## src/rtl/pipe_reg_if_id_skid_pkg.sv

```systemverilog
// Shared IF/ID skid register types and defaults.
// Perf counters are enabled with PIPE_REG_IF_ID_PERF_CNT_EN.
package pipe_reg_if_id_skid_pkg;

  localparam int          ADDR_W_DEF   = 32;
  localparam int          INST_W_DEF   = 32;
  localparam logic [31:0] NOP_INST_DEF = 32'h0000_0013;
  localparam logic [31:0] RST_PC_DEF   = 32'h0000_0000;

  typedef enum logic [1:0] {
    OCC_EMPTY = 2'd0,
    OCC_ONE   = 2'd1,
    OCC_FULL  = 2'd2
  } occ_e;

endpackage

```

## src/rtl/pipe_reg_if_id_skid_skid_buf.sv

```systemverilog
// Generic two-entry skid buffer with flush.
// in_ready is a flop that is low exactly while the skid slot is occupied.
module pipe_skid_buf
  import pipe_reg_if_id_skid_pkg::*;
#(
  parameter int DATA_W = 64
) (
  input  logic              clk,
  input  logic              rst,
  input  logic              flush,
  input  logic              in_valid,
  output logic              in_ready,
  input  logic [DATA_W-1:0] in_data,
  output logic              out_valid,
  input  logic              out_ready,
  output logic [DATA_W-1:0] out_data
);

  occ_e              state;
  occ_e              state_n;
  logic              ready_q;
  logic              ready_n;
  logic [DATA_W-1:0] main_q;
  logic [DATA_W-1:0] main_n;
  logic [DATA_W-1:0] skid_q;
  logic [DATA_W-1:0] skid_n;
  logic              in_fire;
  logic              out_fire;

  assign out_valid = (state != OCC_EMPTY);
  assign in_ready  = ready_q;
  assign out_data  = main_q;
  assign in_fire   = in_valid & ready_q;
  assign out_fire  = out_valid & out_ready;

  always_ff @(posedge clk) begin
    if (rst) begin
      state   <= OCC_EMPTY;
      ready_q <= 1'b1;
    end else begin
      state   <= state_n;
      ready_q <= ready_n;
    end
  end

  always_ff @(posedge clk) begin
    main_q <= main_n;
    skid_q <= skid_n;
  end

  always_comb begin
    state_n = state;
    main_n  = main_q;
    skid_n  = skid_q;
    if (flush) begin
      state_n = OCC_EMPTY;
    end else begin
      unique case (state)
        OCC_EMPTY: begin
          if (in_fire) begin
            state_n = OCC_ONE;
            main_n  = in_data;
          end
        end
        OCC_ONE: begin
          if (in_fire && out_fire) begin
            main_n = in_data;
          end else if (in_fire) begin
            state_n = OCC_FULL;
            skid_n  = in_data;
          end else if (out_fire) begin
            state_n = OCC_EMPTY;
          end
        end
        OCC_FULL: begin
          if (out_fire) begin
            state_n = OCC_ONE;
            main_n  = skid_q;
          end
        end
        default: state_n = OCC_EMPTY;
      endcase
    end
    ready_n = (state_n != OCC_FULL);
  end

endmodule

```

## src/rtl/pipe_reg_if_id_skid.sv

```systemverilog
// IF/ID pipeline register on a skid buffer with NOP bubble masking.
// Define PIPE_REG_IF_ID_PERF_CNT_EN to add stall/flush counters.
module pipe_reg_if_id_skid
  import pipe_reg_if_id_skid_pkg::*;
#(
  parameter int                ADDR_W   = ADDR_W_DEF,
  parameter int                INST_W   = INST_W_DEF,
  parameter logic [INST_W-1:0] NOP_INST = INST_W'(NOP_INST_DEF),
  parameter logic [ADDR_W-1:0] RST_PC   = ADDR_W'(RST_PC_DEF)
) (
  input  logic              clk,
  input  logic              rst,
  input  logic              flush,
  input  logic              in_valid,
  output logic              in_ready,
  input  logic [ADDR_W-1:0] in_pc,
  input  logic [INST_W-1:0] in_inst,
  output logic              out_valid,
  input  logic              out_ready,
  output logic [ADDR_W-1:0] out_pc,
`ifdef PIPE_REG_IF_ID_PERF_CNT_EN
  output logic [INST_W-1:0] out_inst,
  output logic [31:0]       stall_cnt,
  output logic [31:0]       flush_cnt
`else
  output logic [INST_W-1:0] out_inst
`endif
);

  localparam int DATA_W = ADDR_W + INST_W;

  logic [DATA_W-1:0] buf_data;
  logic              buf_valid;

  pipe_skid_buf #(
    .DATA_W (DATA_W)
  ) u_buf (
    .clk       (clk),
    .rst       (rst),
    .flush     (flush),
    .in_valid  (in_valid),
    .in_ready  (in_ready),
    .in_data   ({in_pc, in_inst}),
    .out_valid (buf_valid),
    .out_ready (out_ready),
    .out_data  (buf_data)
  );

  // Empty slots always present a clean bubble, never stale data.
  assign out_valid = buf_valid;
  assign out_pc    = buf_valid ? buf_data[DATA_W-1:INST_W] : RST_PC;
  assign out_inst  = buf_valid ? buf_data[INST_W-1:0] : NOP_INST;

`ifdef PIPE_REG_IF_ID_PERF_CNT_EN
  logic [31:0] stall_q;
  logic [31:0] flush_q;

  always_ff @(posedge clk) begin
    if (rst) begin
      stall_q <= '0;
      flush_q <= '0;
    end else begin
      if (buf_valid && !out_ready && stall_q != '1)
        stall_q <= stall_q + 32'd1;
      if (flush && flush_q != '1)
        flush_q <= flush_q + 32'd1;
    end
  end

  assign stall_cnt = stall_q;
  assign flush_cnt = flush_q;
`endif

endmodule

```

## config.mk

```make
export PLATFORM = ihp-sg13g2
export DESIGN_NAME = pipe_reg_if_id_skid
export DESIGN_NICKNAME = d
export VERILOG_FILES = /design/src/rtl/pipe_reg_if_id_skid_pkg.sv /design/src/rtl/pipe_reg_if_id_skid_skid_buf.sv /design/src/rtl/pipe_reg_if_id_skid.sv
export SDC_FILE = /design/constraint.sdc
export NUM_CORES = 1
export LEC_CHECK = 0
export BUFFER_PORTS_ARGS = -buffer_cell sg13g2_buf_2
export CORE_UTILIZATION = 45
export CTS_BUF_LIST = sg13g2_buf_4
export DETAILED_ROUTE_END_ITERATION = 7
export MAX_ROUTING_LAYER = Metal4
export PLACE_DENSITY = 0.68
export SYNTH_ARGS = -nofsm -noshare
export SYNTH_HDL_FRONTEND = slang
export SYNTH_HIERARCHICAL = 1
export SYNTH_SLANG_ARGS = --single-unit
```

## constraint.sdc

```tcl
create_clock -name clk -period 1.36 [get_ports clk]
set_input_delay 0.068 -clock clk [delete_from_list [all_inputs] [get_ports clk]]
set_output_delay 0.068 -clock clk [all_outputs]
set_load 0.005 [all_outputs]
```

==> metrics.txt, run 1 <==
# TYPE chip_impl_metric gauge
chip_impl_metric{name="detailedPlacementHpwl",unit="microns"} 15100
chip_impl_metric{name="path_max_fanout",unit=""} 8
chip_impl_metric{name="cp_data_arrival_time",unit="ps"} 1510
chip_impl_metric{name="setup_viol",unit=""} 0
chip_impl_metric{name="total_congestion_overflow",unit=""} 0
chip_impl_metric{name="insertedDiodeCount",unit=""} 0
chip_impl_info{name="synth_top_cells_by_area",value="sg13g2_dfrbpq_1 (56%), sg13g2_mux2_1 (30%), sg13g2_buf_16 (5.5%), sg13g2_and2_1 (5.0%), sg13g2_buf_4 (1.0%)"} 1
chip_impl_metric{name="fin_crit_period",unit="ps"} 1250
chip_impl_info{name="outcome",value="finished, violations left"} 1
chip_impl_info{name="crit_path_start_kind",value="register"} 1
chip_impl_metric{name="finalNetCount",unit=""} 907
chip_impl_metric{name="avgRoutedWirePerCell",unit="microns"} 23.8
chip_impl_metric{name="tns",unit="ps"} 0
chip_impl_metric{name="port_buffers",unit=""} 134
chip_impl_metric{name="maxClockFrequency",unit="MHz"} 803
chip_impl_metric{name="period_share",unit=""} 0.916
chip_impl_info{name="clock_tree.root_cell",value="sg13g2_buf_4"} 1
chip_impl_metric{name="timing.clock.skew",unit="ps"} 9.06
chip_impl_metric{name="dpl.cell_count",unit=""} 720
chip_impl_metric{name="register_clock_pin_slew_on_the_reported_worst_setup_and_hold_paths",unit="ps"} 40
chip_impl_metric{name="tapCellCount",unit=""} 0
chip_impl_metric{name="clkSinkCount",unit=""} 131
chip_impl_metric{name="p_leak",unit="nW"} 712
chip_impl_metric{name="groute.usage.overall",unit=""} 0.0984
chip_impl_metric{name="first_global_vias",unit=""} 4763
chip_impl_metric{name="ys_types",unit=""} 20
chip_impl_info{name="tritoncts",value="done"} 1
chip_impl_metric{name="antenna_found_initial",unit=""} 0
chip_impl_metric{name="vdd_drop_max",unit="uV"} 4790
chip_impl_metric{name="finalHoldViolations",unit=""} 0
chip_impl_metric{name="gpl.final_weighted_congestion",unit=""} 0.672
chip_impl_info{name="crit_type",value="register to register"} 1
chip_impl_metric{name="area_growth_syn_to_fin",unit="%"} 31.6
chip_impl_metric{name="die_area",unit="sq um"} 38000
chip_impl_metric{name="detailedRoute.firstIterationViolations",unit=""} 166
chip_impl_metric{name="finalWirelength",unit="microns"} 19900
chip_impl_metric{name="worst-slew-pin-transition",unit="ps"} 239
chip_impl_metric{name="die_y",unit="microns"} 195
chip_impl_metric{name="placed_area",unit="sq um"} 13300
chip_impl_metric{name="synth.ff_latch_count",unit=""} 131
chip_impl_info{name="synth_top_area_cell",value="sg13g2_dfrbpq_1"} 1
chip_impl_metric{name="h-tree-depth",unit=""} 5
chip_impl_metric{name="synth_area",unit="sq um"} 11500
chip_impl_metric{name="cts_inserted_buffers",unit=""} 49
chip_impl_metric{name="die_width",unit="microns"} 195
chip_impl_metric{name="share_of_yosys_cell_area_claimed_by_the_top_area_cell_type",unit=""} 0.557
chip_impl_metric{name="wire_length_of_the_first_global_routing_pass",unit="microns"} 31300
chip_impl_metric{name="core_area",unit="sq um"} 24700
chip_impl_metric{name="finalMaxSlewViolations",unit=""} 0
chip_impl_metric{name="initial_utilization",unit=""} 0.467
chip_impl_info{name="min_path_type",value="primary input to register"} 1
chip_impl_metric{name="worstPathRequired",unit="ps"} 1620
chip_impl_metric{name="synth-seq-area-share",unit=""} 0.557
chip_impl_metric{name="clk_buf_depth",unit=""} 3
chip_impl_metric{name="drc_errors",unit=""} 0
chip_impl_metric{name="finalNonFillerCells",unit=""} 839
chip_impl_metric{name="placement_rows",unit=""} 41
chip_impl_metric{name="cap_viol_max_count",unit=""} 0
chip_impl_info{name="rsz0062_at_grt",value="no"} 1
chip_impl_metric{name="worst_hold_slack",unit="ps"} 28.9
chip_impl_metric{name="number_of_ports_placed_on_the_die_boundary",unit=""} 135
chip_impl_metric{name="clk_latency",unit="ps"} 390
chip_impl_metric{name="worst_slew_margin_rel",unit=""} 0.905
chip_impl_metric{name="num_vias",unit=""} 4154
chip_impl_metric{name="drtPass1Iterations",unit=""} 4
chip_impl_metric{name="final.fill_count",unit=""} 1224
chip_impl_metric{name="post_synth_inst_count",unit=""} 439
chip_impl_info{name="cp-end-kind",value="register"} 1
chip_impl_info{name="violations",value="fanout limit"} 1
chip_impl_metric{name="final_cell_area",unit="sq um"} 15200
chip_impl_metric{name="fanout_violations",unit=""} 1
chip_impl_metric{name="pin_count_of_the_biggest_net_entering_global_routing",unit=""} 17
chip_impl_metric{name="synth_area_per_cell",unit="sq um"} 26.2
chip_impl_metric{name="power.density_cell_area",unit="nW/um^2"} 644
chip_impl_metric{name="yosys_warnings",unit=""} 4
chip_impl_metric{name="layout-drive-gt1-share",unit=""} 0.253
chip_impl_metric{name="detail-route-antenna-nets",unit=""} 0
chip_impl_metric{name="avgViaCountPerCell",unit=""} 4.95
## layer usage
metal / track usage / vias up / routed length [microns]
Metal1: - / 2293 / -
Metal2: 0.170 / 1832 / 10600
Metal3: 0.119 / 29 / 9170
Metal4: 0 / 0 / 212
Metal5: - / - / 0
## area by class of cell
| cell class | count | area, sq um | area share |
|---|---|---|---|
| timing repair buffer | 247 | 2790 | 0.184 |
| clock inverter | 3 | 16.3 | 0.00108 |
| multi-input combinational | 277 | 4270 | 0.281 |
| inverter | 1 | 5.44 | 0.000359 |
| clock buffer | 49 | 711 | 0.0469 |
| sequential | 131 | 6420 | 0.423 |
| tie | 131 | 951 | 0.0627 |
## per-stage QoR
stage	util	power, W	setup slack, ps
4_1_cts	0.613	0.00982	20.2
3_5_place_dp	0.539	0.00738	78.3
6_report	0.614	0.00977	114
3_3_place_gp	0.539	0.00733	158
2_1_floorplan	-	0.00711	309
5_1_grt	0.614	0.0102	4.54
## critical path, stage by stage (launching register included)
cell,delay [ps]
sg13g2_dfrbpq_2,210
sg13g2_nand3b_1,130
sg13g2_a21o_1,150
sg13g2_a21oi_2,160
sg13g2_buf_8,140
sg13g2_buf_2,150
sg13g2_mux2_1,190
## cell usage in the layout (no fill, tap or decap), types with 4 or more instances in the layout
master                  n
sg13g2_and2_1          64
sg13g2_buf_1           22
sg13g2_buf_2          150
sg13g2_buf_4           51
sg13g2_buf_8            7
sg13g2_dfrbpq_1       129
sg13g2_dlygate4sd3_1   66
sg13g2_inv_1            4
sg13g2_mux2_1         193
sg13g2_nand2b_1         5
sg13g2_nor2_1           4
sg13g2_tiehi          131
## cell usage after synthesis
master,count
sg13g2_buf_2,5
sg13g2_buf_8,1
sg13g2_a21o_1,1
sg13g2_a21oi_2,1
sg13g2_nand3b_1,1
sg13g2_nor2_1,4
sg13g2_inv_1,1
sg13g2_buf_16,14
sg13g2_nand2_1,2
sg13g2_mux2_1,193
sg13g2_o21ai_1,1
sg13g2_nand2b_1,5
sg13g2_nor2b_1,1
sg13g2_and2_1,64
sg13g2_a21oi_1,1
sg13g2_buf_4,8
sg13g2_dfrbpq_1,131
sg13g2_tiehi,1
sg13g2_buf_1,1
sg13g2_or2_1,3
## state kept, by name, indices dropped and copies added, names as in the netlist
| signal | flops |
|---|---|
| u_buf/in_ready | 1 |
| u_buf/out_data | 64 |
| u_buf/skid_q | 64 |
| u_buf/state | 2 |
## what timing repair did
item	in CTS	in global routing
hold buffers	66	0
setup buffers	2	0
setup endpoints to repair	54	50
gates resized for setup	1	6
pin swaps	1	1
hold endpoints to repair	131	0
## power breakdown
part	switching, W	internal (W)	total (W)
logic	0.000328	0.000719	0.00105
clock network	0.00100	0.00132	0.00232
registers	0.000245	0.00616	0.00640
## path summary, 6_finish.rpt
check | start | to | slack, ps | depth (start not counted)
max reg2reg | u_buf/state[1]$_SDFF_PP0_ | u_buf/out_data[2]$_DFFE_PP_ | 110 | 6
min | out_ready | u_buf/state[1]$_SDFF_PP0_ | 30 | 5
max | u_buf/state[1]$_SDFF_PP0_ | u_buf/out_data[2]$_DFFE_PP_ | 110 | 6
min reg2reg | u_buf/out_data[35]$_DFFE_PP_ | u_buf/out_data[35]$_DFFE_PP_ | 320 | 1
## cells by family (layout without fill, tap and decap cells)
logic type | after synthesis | in the layout | share of synthesized area
AO/OA/AOI/OAI | 4 | 4 | 0.00394
other | 1 | 131 | 0.000630
AND/OR/NAND/NOR | 80 | 80 | 0.0624
buffers and inverters | 30 | 300 | 0.0723
multiplexers | 193 | 193 | 0.304
flip-flops | 131 | 131 | 0.557
No activity file was read; power rests on OpenSTA's default activity.
==> run 2: changes to the inputs <==
- PLACE_DENSITY: 0.68 -> 0.78
- RECOVER_POWER: default -> 100
==> metrics.txt, run 2 (synthesized netlist as in run 1, its figures left out) <==
# TYPE chip_impl_metric gauge
chip_impl_info{name="crit_path_cell_trace",value="nand2b_2 > buf_8 > buf_2 > nor2b_1 > a21oi_1 > nor2_1 > dlygate4sd3_1"} 1
chip_impl_metric{name="p_leak",unit="nW"} 719
chip_impl_metric{name="maxClockFrequency",unit="MHz"} 800
chip_impl_metric{name="core_area",unit="sq um"} 24700
chip_impl_metric{name="pin_count_of_the_biggest_net_entering_global_routing",unit=""} 17
chip_impl_metric{name="vdd_drop_max",unit="uV"} 5590
chip_impl_metric{name="path_max_fanout",unit=""} 6
chip_impl_metric{name="finalHoldViolations",unit=""} 0
chip_impl_metric{name="num_vias",unit=""} 4190
chip_impl_metric{name="switching_share",unit=""} 0.162
chip_impl_info{name="timing.rr.start",value="u_buf/state[0]$_SDFF_PP0_"} 1
chip_impl_metric{name="h-tree-depth",unit=""} 5
chip_impl_metric{name="wire_length_of_the_first_global_routing_pass",unit="microns"} 31800
chip_impl_metric{name="post_cts.repair.setup_buffers",unit=""} 0
chip_impl_info{name="crit_start",value="u_buf/state[0]$_SDFF_PP0_"} 1
chip_impl_metric{name="clkSinkCount",unit=""} 131
chip_impl_metric{name="setup_viol",unit=""} 0
chip_impl_metric{name="period_share",unit=""} 0.919
chip_impl_metric{name="tapCellCount",unit=""} 0
chip_impl_info{name="top_layer",value="Metal4"} 1
chip_impl_metric{name="detailedRoute.firstIterationViolations",unit=""} 136
chip_impl_metric{name="final_core_utilization",unit=""} 0.613
chip_impl_info{name="hold_path_end",value="u_buf/state[0]$_SDFF_PP0_"} 1
chip_impl_metric{name="drtPass1Iterations",unit=""} 4
chip_impl_metric{name="clk_latency",unit="ps"} 390
chip_impl_metric{name="initial_utilization",unit=""} 0.467
chip_impl_metric{name="first_global_vias",unit=""} 4706
chip_impl_metric{name="groute.usage.overall",unit=""} 0.100
chip_impl_metric{name="worstHoldPathCells",unit=""} 5
chip_impl_info{name="cp-end-kind",value="register"} 1
chip_impl_metric{name="seqCellArea",unit="sq um"} 6420
chip_impl_metric{name="power.density_cell_area",unit="nW/um^2"} 645
chip_impl_metric{name="cap_viol_max_count",unit=""} 0
chip_impl_metric{name="metal4RoutedLength",unit="microns"} 100
chip_impl_metric{name="antenna_found_initial",unit=""} 0
chip_impl_metric{name="finalWirelength",unit="microns"} 20300
chip_impl_metric{name="insertedDiodeCount",unit=""} 0
chip_impl_metric{name="port_buffers",unit=""} 134
chip_impl_metric{name="pwr-share-clk",unit=""} 0.237
chip_impl_metric{name="die_width",unit="microns"} 195
chip_impl_metric{name="multi_input_comb_area",unit="sq um"} 4270
chip_impl_metric{name="worstPathRequired",unit="ps"} 1630
chip_impl_metric{name="timing.reg2reg.worst_path_depth",unit=""} 7
chip_impl_metric{name="detailedPlacementHpwl",unit="microns"} 15200
chip_impl_metric{name="pwr-share-seq",unit=""} 0.657
chip_impl_info{name="critical-path-top-delay-family",value="buffers and inverters"} 1
chip_impl_info{name="crit_type",value="register to register"} 1
chip_impl_metric{name="timing.clock.skew",unit="ps"} 10.9
chip_impl_metric{name="total_congestion_overflow",unit=""} 0
chip_impl_metric{name="worst-slew-pin-transition",unit="ps"} 232
chip_impl_metric{name="power.total",unit="W"} 0.00976
chip_impl_metric{name="dr_wl_metal3",unit="microns"} 8380
chip_impl_info{name="clock_tree.root_cell",value="sg13g2_buf_4"} 1
chip_impl_metric{name="detail-route-antenna-nets",unit=""} 0
chip_impl_info{name="most_common_cell_after_layout_fill_and_taps_aside",value="sg13g2_mux2_1"} 1
chip_impl_metric{name="finalMaxSlewViolations",unit=""} 0
chip_impl_metric{name="cell_internal_power_dissipation",unit="W"} 0.00819
chip_impl_metric{name="area_growth_syn_to_fin",unit="%"} 31.4
chip_impl_info{name="crit_path_start_kind",value="register"} 1
chip_impl_metric{name="critPathBufInv",unit=""} 3
chip_impl_info{name="critical_path.slowest_cell",value="sg13g2_dlygate4sd3_1"} 1
chip_impl_metric{name="gpl.final_weighted_congestion",unit=""} 0.658
chip_impl_metric{name="crit_path_max_incr_delay",unit="ps"} 370
chip_impl_info{name="timing.rr.end",value="u_buf/state[1]$_SDFF_PP0_"} 1
chip_impl_metric{name="routedLengthmetal2",unit="microns"} 11900
chip_impl_metric{name="final.fill_count",unit=""} 1201
chip_impl_metric{name="fin_crit_period",unit="ps"} 1250
chip_impl_metric{name="worst_hold_slack",unit="ps"} 60.8
chip_impl_metric{name="power_frac_comb",unit=""} 0.106
chip_impl_metric{name="cts_inserted_buffers",unit=""} 49
chip_impl_metric{name="fanout_violations",unit=""} 1
chip_impl_metric{name="register_clock_pin_slew_on_the_reported_worst_setup_and_hold_paths",unit="ps"} 40
chip_impl_metric{name="avgRoutedWirePerCell",unit="microns"} 24.2
chip_impl_metric{name="layout-drive-gt1-share",unit=""} 0.252
chip_impl_metric{name="finalNetCount",unit=""} 910
chip_impl_info{name="layout_common_cells",value="sg13g2_mux2_1 (193), sg13g2_buf_2 (154), sg13g2_tiehi (131), sg13g2_dfrbpq_1 (130), sg13g2_dlygate4sd3_1 (67)"} 1
chip_impl_info{name="min_path_type",value="primary input to register"} 1
chip_impl_info{name="outcome",value="finished, violations left"} 1
chip_impl_metric{name="avgViaCountPerCell",unit=""} 4.98
chip_impl_metric{name="die_area",unit="sq um"} 38000
chip_impl_metric{name="power.net_switching",unit="W"} 0.00158
chip_impl_metric{name="cp_data_arrival_time",unit="ps"} 1520
chip_impl_metric{name="worst_slew_margin_rel",unit=""} 0.908
chip_impl_info{name="min_from",value="out_ready"} 1
chip_impl_metric{name="die_y",unit="microns"} 195
chip_impl_metric{name="r2r_slack",unit="ps"} 110
chip_impl_metric{name="drc_errors",unit=""} 0
chip_impl_info{name="violations",value="fanout limit"} 1
chip_impl_metric{name="clk_buf_depth",unit=""} 3
chip_impl_metric{name="number_of_ports_placed_on_the_die_boundary",unit=""} 135
chip_impl_info{name="tritoncts",value="done"} 1
chip_impl_metric{name="placement_rows",unit=""} 41
-- run 2: cell count changes in the layout (fill, tap and decap cells not counted), sizes merged --
| cell | change |
|---|---|
| buf | +2 |
| dlygate4sd3 | +1 |
-- run 2: how the worst max path moves through the flow --
| stage | end | cells after the start |
|---|---|---|
| 2_1_floorplan | u_buf/out_data[0]$_DFFE_PP_ | 7 |
| 3_3_place_gp | u_buf/out_data[7]$_DFFE_PP_ | 6 |
| 3_5_place_dp | u_buf/out_data[21]$_DFFE_PP_ | 6 |
| 4_1_cts | u_buf/state[1]$_SDFF_PP0_ | 7 |
| 5_1_grt | out_pc[2] | 5 |
| 6_report | u_buf/state[1]$_SDFF_PP0_ | 7 |
-- run 2: worst min-delay path: cells and delay by family --
family,cells,cell delay [ps]
AO/OA/AOI/OAI,1,60
buffers and inverters,2,110
multiplexers,1,100
AND/OR/NAND/NOR,1,70
-- run 2: what timing repair did --
item / CTS / global route
endpoints found under the setup margin: 24 / 55
hold endpoints to repair: 131 / 0
resized for setup: 2 / 11
hold buffers: 67 / 0
-- run 2: area by class of cell --
| type | count | share of cell area |
|---|---|---|
| Clock buffer | 49 | 0.0470 |
| Clock inverter | 3 | 0.00108 |
| Timing Repair Buffer | 250 | 0.183 |
| Sequential cell | 131 | 0.424 |
| Inverter | 1 | 0.000359 |
| Multi-Input combinational cell | 277 | 0.282 |
| Tie cell | 131 | 0.0628 |
-- run 2: through the flow --
step	area, sq um	std cells	TNS, ps	setup WS (ps)
after floorplan	12500	569	0	309
after global placement	13300	723	0	180
after detailed placement	13300	723	0	159
after CTS	15100	842	0	18.1
after global routing	15100	842	-2.11	-1.76
final	15100	842	0	110
-- run 2: layer usage --
metal / track usage / vias to the layer above
Metal3: 0.111 / 30
Metal2: 0.187 / 1859
Metal1: - / 2301
Metal5: - / -
Metal4: 0 / 0
-- run 2: power groups by stage --
stage,sequential (W),clock (W),combinational [W]
floorplan,0.00636,0,0.000752
global placement,0.00643,0,0.000881
detailed placement,0.00647,0,0.000906
CTS,0.00642,0.00238,0.00103
global route,0.00647,0.00257,0.00113
finish,0.00641,0.00232,0.00104
==> run 3: changes to the inputs <==
- BUFFER_PORTS_ARGS: -buffer_cell sg13g2_buf_2 -> default
- CORE_UTILIZATION: 45 -> 60
- DONT_BUFFER_PORTS: default -> 1
- PLACE_DENSITY: 0.78 -> 0.9
==> metrics.txt, run 3 (synthesized netlist as in run 1, its figures left out) <==
# TYPE chip_impl_metric gauge
chip_impl_metric{name="finalHoldViolations",unit=""} 0
chip_impl_metric{name="clk_latency",unit="ps"} 380
chip_impl_metric{name="number_of_ports_placed_on_the_die_boundary",unit=""} 135
chip_impl_metric{name="h-tree-depth",unit=""} 5
chip_impl_info{name="layout_common_cells",value="sg13g2_mux2_1 (193), sg13g2_dfrbpq_1 (131), sg13g2_tiehi (131), sg13g2_dlygate4sd3_1 (70), sg13g2_and2_1 (64)"} 1
chip_impl_metric{name="detailedPlacementHpwl",unit="microns"} 14200
chip_impl_metric{name="worst_hold_slack",unit="ps"} 133
chip_impl_metric{name="worstPathRequired",unit="ps"} 1630
chip_impl_metric{name="avgViaCountPerCell",unit=""} 5.46
chip_impl_metric{name="period_share",unit=""} 0.936
chip_impl_metric{name="num_vias",unit=""} 3858
chip_impl_metric{name="finalMaxSlewViolations",unit=""} 0
chip_impl_metric{name="fin_crit_period",unit="ps"} 1270
chip_impl_metric{name="drtPass1Iterations",unit=""} 4
chip_impl_metric{name="fanout_violations",unit=""} 1
chip_impl_metric{name="area_growth_syn_to_fin",unit="%"} 20.8
chip_impl_metric{name="insertedDiodeCount",unit=""} 0
chip_impl_metric{name="port_buffers",unit=""} 0
chip_impl_metric{name="antenna_found_initial",unit=""} 0
chip_impl_info{name="crit_path_start_kind",value="register"} 1
chip_impl_metric{name="vdd_drop_max",unit="uV"} 8960
chip_impl_metric{name="worst_slew_margin_rel",unit=""} 0.923
chip_impl_metric{name="finalWirelength",unit="microns"} 20300
chip_impl_metric{name="core_area",unit="sq um"} 18800
chip_impl_metric{name="cp_data_arrival_time",unit="ps"} 1540
chip_impl_metric{name="setup_viol",unit=""} 0
chip_impl_metric{name="maxClockFrequency",unit="MHz"} 785
chip_impl_metric{name="finalNetCount",unit=""} 774
chip_impl_metric{name="groute.usage.overall",unit=""} 0.125
chip_impl_metric{name="avgRoutedWirePerCell",unit="microns"} 28.8
chip_impl_metric{name="tns",unit="ps"} 0
chip_impl_metric{name="placement_rows",unit=""} 36
chip_impl_metric{name="drc_errors",unit=""} 0
chip_impl_metric{name="first_global_vias",unit=""} 4186
chip_impl_metric{name="clk_buf_depth",unit=""} 3
chip_impl_metric{name="timing.clock.skew",unit="ps"} 11.2
chip_impl_metric{name="register_clock_pin_slew_on_the_reported_worst_setup_and_hold_paths",unit="ps"} 40
chip_impl_metric{name="cts_inserted_buffers",unit=""} 49
chip_impl_metric{name="detailedRoute.firstIterationViolations",unit=""} 153
chip_impl_metric{name="layout-drive-gt1-share",unit=""} 0.113
chip_impl_metric{name="die_width",unit="microns"} 174
chip_impl_metric{name="power.density_cell_area",unit="nW/um^2"} 696
chip_impl_info{name="outcome",value="finished, violations left"} 1
chip_impl_info{name="clock_tree.root_cell",value="sg13g2_buf_4"} 1
chip_impl_metric{name="pin_count_of_the_biggest_net_entering_global_routing",unit=""} 17
chip_impl_metric{name="die_area",unit="sq um"} 30100
chip_impl_metric{name="detail-route-antenna-nets",unit=""} 0
chip_impl_info{name="most_common_cell_after_layout_fill_and_taps_aside",value="sg13g2_mux2_1"} 1
chip_impl_metric{name="gpl.final_weighted_congestion",unit=""} 0.663
chip_impl_info{name="violations",value="fanout limit"} 1
chip_impl_metric{name="dp_worst_setup_slack",unit="ps"} 80.6
chip_impl_metric{name="cap_viol_max_count",unit=""} 0
chip_impl_info{name="crit_type",value="register to register"} 1
chip_impl_metric{name="die_y",unit="microns"} 174
chip_impl_metric{name="worst-slew-pin-transition",unit="ps"} 193
chip_impl_metric{name="setup_slack",unit="ps"} 86.5
chip_impl_info{name="tritoncts",value="done"} 1
chip_impl_info{name="min_path_type",value="primary input to register"} 1
chip_impl_metric{name="post_cts.repair.setup_buffers",unit=""} 0
chip_impl_metric{name="wire_length_of_the_first_global_routing_pass",unit="microns"} 30600
chip_impl_metric{name="total_congestion_overflow",unit=""} 0
chip_impl_metric{name="initial_utilization",unit=""} 0.613
chip_impl_metric{name="p_leak",unit="nW"} 427
chip_impl_info{name="cp-end-kind",value="register"} 1
chip_impl_metric{name="clkSinkCount",unit=""} 131
chip_impl_metric{name="tapCellCount",unit=""} 0
chip_impl_metric{name="path_max_fanout",unit=""} 7
## run 3: changes by cell type in the layout (fill, tap and decap cells not counted), sizes merged
cell         delta
buf           -139
dlygate4sd3     +3
## run 3: critical path, stage by stage, from the launching register on
cell	delay (ps)
sg13g2_dfrbpq_1	240
sg13g2_nand3b_1	120
sg13g2_a21o_1	150
sg13g2_a21oi_2	120
sg13g2_buf_1	130
sg13g2_buf_1	200
sg13g2_mux2_1	210
## run 3: through the flow
step	power [W]	utilization	instances	cell area, sq um
floorplan	0.00711	-	569	12500
global placement	0.00715	0.639	584	12000
detailed placement	0.00722	0.639	584	12000
CTS	0.00966	0.738	705	13900
global route	0.0100	0.740	706	13900
finish	0.00969	0.740	706	13900
## run 3: area by class of cell
type                       count  area [sq um]
clock buffer                  49           711
clock inverter                 3          16.3
fill                         692          4890
inverter                       1          5.44
multi-input combinational    277          4270
sequential                   131          6420
tie                          131           951
timing repair buffer         114          1550
## run 3: report_power, final
part | switching (W) | internal (W) | total (W)
Sequential | 0.000271 | 0.00616 | 0.00643
Clock | 0.00102 | 0.00132 | 0.00234
Combinational | 0.000312 | 0.000611 | 0.000923
Total | 0.00160 | 0.00809 | 0.00969
## run 3: path summary, 6_finish.rpt
kind / from / to / slack, ps / depth (start not counted)
setup / recovery: u_buf/in_ready$_SDFF_PP1_ / u_buf/out_data[28]$_DFFE_PP_ / 90 / 6
hold / removal: out_ready / u_buf/out_data[3]$_DFFE_PP_ / 130 / 5
setup reg to reg: u_buf/in_ready$_SDFF_PP1_ / u_buf/out_data[28]$_DFFE_PP_ / 90 / 6
hold reg to reg: u_buf/out_data[37]$_DFFE_PP_ / u_buf/out_data[37]$_DFFE_PP_ / 320 / 1
## run 3: metal layers
metal / wire, microns / up-vias / GRT usage
Metal5: 0 / - / -
Metal4: 426 / 0 / 0
Metal3: 8200 / 62 / 0.129
Metal2: 11700 / 1757 / 0.244
Metal1: - / 2039 / -
## run 3: timing repair
action | 4_1_cts | 5_1_grt
gates resized for setup | 1 | 9
endpoints found under the setup margin | 23 | 52
hold endpoints to repair | 131 | 1
hold buffers | 69 | 1
